<file path="src/rtl/conv_encoder.sv">
// ============================================================================
//  Module      : conv_encoder
//  Description : Rate-1/2, K=3 convolutional encoder (G0=7, G1=5 octal) with
//                framed input, two zero tail bits per frame, valid/ready I/O.
//  Revision    : 1.0 - initial release
// ============================================================================
`default_nettype none

module conv_encoder #(
    parameter int FRAME_LEN = 32
) (
    input  logic       clk,
    input  logic       rst_n,
    input  logic       valid_i,
    input  logic       data_bit_i,
    output logic       ready_o,
    output logic [1:0] sym_o,
    output logic       valid_o,
    input  logic       ready_i,
    output logic       sof_o,
    output logic       eof_o,
    output logic [1:0] state_o
);

    localparam int               CNT_W  = $clog2(FRAME_LEN) + 1;
    localparam logic [CNT_W-1:0] c_LAST = CNT_W'(FRAME_LEN - 1);
    localparam logic [CNT_W-1:0] c_ONE  = CNT_W'(1);

    typedef enum logic [0:0] {
        ST_DATA = 1'b0,
        ST_TAIL = 1'b1
    } fsm_t;

    fsm_t             r_fsm;
    fsm_t             w_fsm_nxt;
    logic [CNT_W-1:0] r_cnt;
    logic [CNT_W-1:0] w_cnt_nxt;
    logic [1:0]       r_enc;
    logic [1:0]       r_sym;
    logic             r_valid;
    logic             r_sof;
    logic             r_eof;

    logic             w_free;
    logic             w_load;
    logic             w_u;
    logic             w_sof;
    logic             w_eof;
    logic             w_ready;
    logic [1:0]       w_sym;

    assign w_free  = !r_valid || ready_i;
    assign w_sym   = {w_u ^ r_enc[1] ^ r_enc[0], w_u ^ r_enc[0]};

    assign ready_o = w_ready;
    assign sym_o   = r_sym;
    assign valid_o = r_valid;
    assign sof_o   = r_sof;
    assign eof_o   = r_eof;
    assign state_o = r_enc;

    // The bit counter doubles as the tail index (0 then 1) while in TAIL.
    always_comb begin
        w_fsm_nxt = r_fsm;
        w_cnt_nxt = r_cnt;
        w_ready   = 1'b0;
        w_load    = 1'b0;
        w_u       = 1'b0;
        w_sof     = 1'b0;
        w_eof     = 1'b0;
        case (r_fsm)
            ST_DATA: begin
                w_ready = w_free;
                if (valid_i && w_free) begin
                    w_load = 1'b1;
                    w_u    = data_bit_i;
                    w_sof  = (r_cnt == '0);
                    if (r_cnt == c_LAST) begin
                        w_cnt_nxt = '0;
                        w_fsm_nxt = ST_TAIL;
                    end else begin
                        w_cnt_nxt = r_cnt + c_ONE;
                    end
                end
            end
            ST_TAIL: begin
                if (w_free) begin
                    w_load = 1'b1;
                    if (r_cnt == c_ONE) begin
                        w_eof     = 1'b1;
                        w_cnt_nxt = '0;
                        w_fsm_nxt = ST_DATA;
                    end else begin
                        w_cnt_nxt = r_cnt + c_ONE;
                    end
                end
            end
            default: begin
                w_fsm_nxt = ST_DATA;
                w_cnt_nxt = '0;
            end
        endcase
    end

    always_ff @(posedge clk or negedge rst_n) begin
        if (!rst_n) begin
            r_fsm <= ST_DATA;
            r_cnt <= '0;
        end else begin
            r_fsm <= w_fsm_nxt;
            r_cnt <= w_cnt_nxt;
        end
    end

    // Output slot: loads overwrite even while a consume happens this cycle.
    always_ff @(posedge clk or negedge rst_n) begin
        if (!rst_n) begin
            r_valid <= 1'b0;
            r_sym   <= 2'b00;
            r_sof   <= 1'b0;
            r_eof   <= 1'b0;
            r_enc   <= 2'b00;
        end else if (w_load) begin
            r_valid <= 1'b1;
            r_sym   <= w_sym;
            r_sof   <= w_sof;
            r_eof   <= w_eof;
            r_enc   <= {w_u, r_enc[1]};
        end else if (ready_i) begin
            r_valid <= 1'b0;
        end
    end

endmodule

`default_nettype wire

</file>
<file path="config.mk">
export PLATFORM = ihp-sg13g2
export DESIGN_NAME = conv_encoder
export DESIGN_NICKNAME = d
export VERILOG_FILES = /design/src/rtl/conv_encoder.sv
export SDC_FILE = /design/constraint.sdc
export NUM_CORES = 1
export LEC_CHECK = 0
export ABC_CLOCK_PERIOD_IN_PS = 1100
export BUFFER_PORTS_ARGS = -buffer_cell sg13g2_buf_2
export CAP_MARGIN = 30
export CORE_AREA = 20 20 83 86
export CTS_BUF_LIST = sg13g2_buf_4
export DETAILED_ROUTE_END_ITERATION = 6
export DIE_AREA = 0 0 103 106
export PLACE_DENSITY = 0.57
export SLEW_MARGIN = 20
export SYNTH_ARGS = -nofsm -noshare
export SYNTH_HDL_FRONTEND = slang
export SYNTH_SLANG_ARGS = --single-unit
</file>
<file path="constraint.sdc">
create_clock -name clk -period 1.1 [get_ports clk]
set_input_delay 0.165 -clock clk [delete_from_list [all_inputs] [get_ports clk]]
set_output_delay 0.165 -clock clk [all_outputs]
set_load 0.05 [all_outputs]
</file>
==> results.yml, run 1 <==
detailed_routing:
  postRouteAntennaNets: 0
  vias_per_cell: 5.90
  wl_per_cell_um: 23.6
  drcViolationCount: 0
  drt_pass1_iterations: 4
  routed_wl_mm: 1.89
  first_iter_violations: 50
  vias: 472
timing:
  fin_crit_sh_pct: 83.8
  skew_ns: 0.00120
  drv_slew: 0
  tightest_slew_ns: 0.214
  timing.fmax_mhz: 1090
  setup_viol: 0
  setup_slack_ns: 0.179
  min_period_ns: 0.921
  whs_ns: 0.228
  fin_setup_tns_ns: 0
  relSlewSlack_pct: 91.5
  rsz0062_at_grt: "false"
  finalHoldViolCount: 0
  fanout_violations: 0
cts:
  clock_latency_ns: 0.17
  cts_tree: "done"
  clk_pin_slew_ns: 0.05
  clk_path_buf_depth: 2
  hold_buffers: 0
  h-tree-depth: 1
  cts_buffers: 3
  cts_resized: 0
  cts.sinks: 14
  postCtsSetupBuffers: 0
  cts_root_buffer: "buf_4"
synthesis:
  syn_area_mm2: 0.00118
  ys_warn_count: 1
  ys_types: 19
  ys_top_cells_by_area: "dfrbpq_1, o21ai_1, xnor2_1"
  syn_inst: 62
  synth_top_area_share_pct: 58.0
  ys_ff_latch: 14
  synth_commonest_cells: "dfrbpq_1, nand2_1, o21ai_1, xnor2_1, nor2_1"
  synth_most_common_cell: "dfrbpq_1"
  synthFlopType: "dfrbpq_1"
  syn_avg_cell_area_um2: 19.1
  ys_seq_area_share_pct: 58.0
  synth_top_area_cell: "dfrbpq_1"
  synth_nets: 67
hold_path:
  hold_class: "input pin to asynchronous set/reset pin"
layout:
  fillers: 247
  finalInstanceArea_mm2: 0.00135
  fin_util_pct: 35.9
  synthToLayoutAreaGrowth_pct: 14.4
  nets: 87
  antenna_cells: 0
  multi_input_area_um2: 472
  register_area_um2: 686
  drive_above_1_share_pct: 22.5
place:
  place_area_mm2: 0.00131
  gp_congestion: 0.475
  io_buffers: 12
  post-place-ws_ns: 0.171
  dp_hpwl_mm: 1.49
die:
  fp.dieW_um: 103
  io_pins: 13
  chipHeight_um: 106
  core_region_area_mm2: 0.00377
  initial_core_util_pct: 31.3
  tap_cells: 0
  placementRows: 16
  die_area_mm2: 0.0109
setup_path:
  cp_data_required_time_ns: 0.94
  crit_type: "flop to output port"
  path_cells: "nor2b_1, nor2_1, buf_2"
  path_depth: 3
  crit_path_start_kind: "flop"
  cp.buffers_inverters: 1
  reg2reg_depth: 4
  crit_family: "simple AND/OR/NAND/NOR gates"
  r2r_setup_slack_ns: 0.21
  arrival_ns: 0.76
  cp_max_fo: 4
  slowest_stage: "dfrbpq_1"
  timing.rr.end: "r_fsm$_DFF_PN0_"
  crit_path_end_kind: "output port"
  r2r_start: "r_cnt[1]$_DFFE_PN0P_"
  slowest_delay_ns: 0.21
grt:
  grt_max_degree: 9
  grt_pass1_vias: 554
  grt-ovfl-total: 0
  antenna_found_initial: 0
  grt_usage_pct: 2.66
  grt_pass1_wl_mm: 3.15
pwr:
  powerDensity_mw_per_mm2: 1290
  ir_worst_vdd_mv: 9.52
  p_leak_nw: 155
run_status:
  outcome: "finished clean"
run:
  drv_cap: 0
metrics by stage:
stage / std cells / power, mW
3_5_place_dp: 77 / 1.56
6_report: 80 / 1.75
3_3_place_gp: 77 / 1.56
4_1_cts: 80 / 1.77
2_1_floorplan: 62 / 1.41
5_1_grt: 80 / 1.84
worst reg2reg max path, stage delays in order (launching register included):
cell      delay, ns
dfrbpq_1       0.23
and4_1         0.21
nand2_1        0.09
nor4_1         0.15
a21o_1         0.10
sequential cells by signal, summed over array words and instances (netlist names):
signal and cells:
r_cnt 6, valid_o 1, eof_o 1, sym_o 2
r_fsm 1, sof_o 1, state_o 2
cells in the final DEF, fill, tap and decap left out, drive strengths merged:
cell / Yosys / layout
a21o: 2 / 2
and2: 2 / 2
and4: 2 / 2
buf: 1 / 19
dfrbpq: 14 / 14
inv: 2 / 2
mux2: 1 / 1
nand2: 9 / 9
nand2b: 1 / 1
nand3: 1 / 1
nand4: 2 / 2
nor2: 4 / 4
nor2b: 1 / 1
nor4: 1 / 1
o21ai: 9 / 9
or2: 1 / 1
or4: 2 / 2
xnor2: 5 / 5
xor2: 2 / 2
kinds of logic after synthesis:
| logic type | after synthesis | share of synthesized area, % |
|---|---|---|
| and+or+nand+nor | 26 | 20.7 |
| buffers and inverters | 3 | 2.15 |
| AOI/OAI and AO/OA | 11 | 9.05 |
| DFF | 14 | 58.0 |
| muxes | 1 | 1.53 |
| xor gates and xnor gates | 7 | 8.59 |
how the worst max path moves through the flow:
stage | start | endpoint
5_1_grt | valid_o$_DFFE_PN0P_ | ready_o
2_1_floorplan | valid_o$_DFFE_PN0P_ | state_o[0]$_DFFE_PN0P_
6_report | valid_o$_DFFE_PN0P_ | ready_o
4_1_cts | valid_o$_DFFE_PN0P_ | ready_o
3_3_place_gp | ready_i | sym_o[0]$_DFFE_PN0P_
3_5_place_dp | ready_i | sym_o[1]$_DFFE_PN0P_
final cells by class:
class	instances	share of cell area, %
inverters	2	0.804
clock buffers	3	3.22
multi-input cells	45	34.9
repair buffers	16	10.5
flip-flops and latches	14	50.7
layer usage:
layer   up-vias  routed length (um)  track usage (%)  share of wire, %
Metal5        -                   0                0                 0
Metal4        0                   6                0              0.32
Metal3        2                 861             4.71                46
Metal2      208                1020             6.11                54
Metal1      262                   -                -                 -
report_power, final:
part,switching [mW],internal (mW),total [mW]
clock network,0.103,0.101,0.204
logic,0.299,0.192,0.491
registers,0.109,0.946,1.06
total,0.511,1.24,1.75
No activity file was read; power rests on OpenSTA's default activity.
==> run 2, diff against run 1 <==
--- a/config.mk
+++ b/config.mk
@@ -5,14 +5,15 @@
 export SDC_FILE = /design/constraint.sdc
 export NUM_CORES = 1
 export LEC_CHECK = 0
-export ABC_CLOCK_PERIOD_IN_PS = 1100
+export ABC_AREA = 1
+export ABC_CLOCK_PERIOD_IN_PS = 800
 export BUFFER_PORTS_ARGS = -buffer_cell sg13g2_buf_2
 export CAP_MARGIN = 30
 export CORE_AREA = 20 20 83 86
 export CTS_BUF_LIST = sg13g2_buf_4
 export DETAILED_ROUTE_END_ITERATION = 6
 export DIE_AREA = 0 0 103 106
-export PLACE_DENSITY = 0.57
+export PLACE_DENSITY = 0.6
 export SLEW_MARGIN = 20
 export SYNTH_ARGS = -nofsm -noshare
 export SYNTH_HDL_FRONTEND = slang
==> constraint.sdc (replaced) <==
create_clock -name clk -period 0.8 [get_ports clk]
set_input_delay 0.12 -clock clk [delete_from_list [all_inputs] [get_ports clk]]
set_output_delay 0.12 -clock clk [all_outputs]
set_load 0.05 [all_outputs]
==> results.yml, run 2 <==
detailed_routing:
  first_iter_violations: 38
  routed_wl_mm: 2.21
  vias_per_cell: 4.94
  postRouteAntennaNets: 0
  wl_per_cell_um: 18.9
  drt_pass1_iterations: 2
  vias: 578
  drcViolationCount: 0
run_status:
  outcome: "finished with violations"
  violations: "setup timing"
die:
  tap_cells: 0
  die_area_mm2: 0.0109
  chipHeight_um: 106
  initial_core_util_pct: 32.4
  core_region_area_mm2: 0.00377
  placementRows: 16
  fp.dieW_um: 103
  io_pins: 13
cts:
  cts_tree: "done"
  clock_latency_ns: 0.18
  clk_pin_slew_ns: 0.05
  hold_buffers: 0
  clk_path_buf_depth: 2
  cts_buffers: 3
  cts_root_buffer: "buf_4"
  cts.sinks: 14
  h-tree-depth: 1
grt:
  grt_max_degree: 9
  grt_pass1_vias: 629
  grt-ovfl-total: 0
  grt_usage_pct: 2.93
  grt_pass1_wl_mm: 3.53
  antenna_found_initial: 0
setup_path:
  path_cells: "nand2_2, buf_1, nand4_1, xnor2_1, nand3_1, nand2_1"
  crit_path_start_kind: "flop"
  arrival_ns: 0.94
  slowest_delay_ns: 0.20
  crit_type: "flop to flop"
  cp_max_fo: 3
  slowest_stage: "dfrbpq_2"
  cp_data_required_time_ns: 0.86
  crit_path_end_kind: "flop"
place:
  place_area_mm2: 0.00152
  gp_congestion: 0.503
  io_buffers: 12
  dpl.cell_count: 108
  post-place-ws_ns: -0.107
  dp_hpwl_mm: 1.66
layout:
  synthToLayoutAreaGrowth_pct: 41.8
  layout_common_cells: "buf_1, buf_2, dfrbpq_1"
  fillers: 234
  drive_above_1_share_pct: 34.2
  largest_reg_flops: 6
  final_common_cell: "buf_1"
  antenna_cells: 0
  final_cells: 117
  finalInstanceArea_mm2: 0.00173
  largest-register: "r_cnt"
  nets: 123
pwr:
  finalPower_mw: 2.82
  p_sw_share_pct: 30.5
  p_sw_mw: 0.860
  powerDensity_mw_per_mm2: 1630
  ir_worst_vdd_mv: 13.0
  internal_power_mw: 1.96
  p_clk_share_pct: 10.2
  pwr-share-comb_pct: 39.8
  p_leak_nw: 138
  seqPwrFrac_pct: 50.0
hold_path:
  hold_class: "input pin to flop"
synthesis:
  synth_commonest_cells: "dfrbpq_1, inv_1, nand2_1, nor2_1"
  synthFlopType: "dfrbpq_1"
  ys_top_cells_by_area: "dfrbpq_1, xnor2_1, inv_1"
  syn_avg_cell_area_um2: 16.3
  syn_inst: 75
  ys_seq_area_share_pct: 56.2
  syn_area_mm2: 0.00122
  synth_top_area_share_pct: 56.2
  synth_top_area_cell: "dfrbpq_1"
  synth_most_common_cell: "dfrbpq_1"
  ys_warn_count: 1
  synth_nets: 80
  ys_types: 18
  ys_ff_latch: 14
timing:
  setup_viol: 9
  timing.fmax_mhz: 1140
  min_period_ns: 0.875
  relSlewSlack_pct: 92.6
  finalHoldViolCount: 0
  setup_slack_ns: -0.0746
  skew_ns: 0.00113
  fanout_violations: 0
  fin_crit_sh_pct: 109
  rsz0062_at_grt: "true"
  tightest_slew_ns: 0.186
  drv_slew: 0
run:
  drv_cap: 0
==> run 2: cell count changes in the layout (fill, tap and decap cells not counted), sizes merged, moves of 3 or more <==
cell,delta
nand3,+3
o21ai,-4
nor3,+5
buf,+22
inv,+12
a21oi,+5
nor2,+4
==> run 2: cell type report <==
class	instances	area, um^2	share of cell area (%)
timing repair buffer	38	403	23.3
inverter	13	87.1	5.03
sequential	14	689	39.8
multi-input combinational	48	503	29.0
clock buffer	3	43.5	2.52
clock inverter	1	5.44	0.314
==> run 2: critical path, delay by kind of cell (launching register included) <==
kind,cells,cell delay (ns)
buffers and inverters,1,0.06
XOR/XNOR,1,0.16
AND/OR/NAND/NOR,4,0.35
flip-flops,1,0.20
==> run 2: final timing paths <==
path                                          start                endpoint  slack, ns  cells past startpoint
worst min-delay path                        valid_i     valid_o$_DFFE_PN0P_       0.16                      3
worst max-delay path            valid_o$_DFFE_PN0P_    sym_o[1]$_DFFE_PN0P_      -0.07                      6
worst max register to register  valid_o$_DFFE_PN0P_    sym_o[1]$_DFFE_PN0P_      -0.07                      6
max in group asynchronous                     rst_n  state_o[0]$_DFFE_PN0P_       0.42                      2
min in group asynchronous                     rst_n    r_cnt[1]$_DFFE_PN0P_       0.19                      1
worst min register to register    eof_o$_DFFE_PN0P_       eof_o$_DFFE_PN0P_       0.30                      2
==> run 2: power groups by stage <==
| stage | clock (mW) | combinational [mW] | sequential [mW] |
|---|---|---|---|
| finish | 0.288 | 1.12 | 1.41 |
| global placement | 0 | 0.946 | 1.41 |
| floorplan | 0 | 0.417 | 1.59 |
| detailed placement | 0 | 0.955 | 1.41 |
| CTS | 0.298 | 0.996 | 1.40 |
| global route | 0.321 | 1.22 | 1.43 |
==> run 2: cell families after synthesis <==
family / Yosys count / synth area share, %
simple gates: 33 / 23.8
flops: 14 / 56.2
xor+xnor: 5 / 5.94
compound gates: 10 / 7.88
buf+inv: 13 / 6.24
==> run 2: per-stage QoR <==
| stage | hold slack, ns | setup TNS [ns] | util, % |
|---|---|---|---|
| after detailed placement | 0.292 | -0.161 | 40.3 |
| after CTS | 0.145 | -0.171 | 42.7 |
| after global routing | 0.171 | -0.877 | 45.9 |
| after global placement | 0.288 | -0.0961 | 40.3 |
| after floorplan | 0.217 | -0.156 | - |
| final | 0.156 | -0.252 | 45.9 |
==> run 2: per-layer routing <==
| metal | track usage, % | up-vias | wire length (um) |
|---|---|---|---|
| Metal3 | 5.07 | 2 | 1020 |
| Metal4 | 0 | 0 | 11 |
| Metal1 | - | 334 | - |
| Metal2 | 6.90 | 242 | 1180 |
| Metal5 | 0 | - | 0 |
==> run 2: what timing repair did <==
action / in CTS / in global routing
setup buffers: 2 / 4
resized for setup: 5 / 13
endpoints found under the hold margin: 0 / 0
pin swaps: 1 / 11
endpoints found under the setup margin: 5 / 10
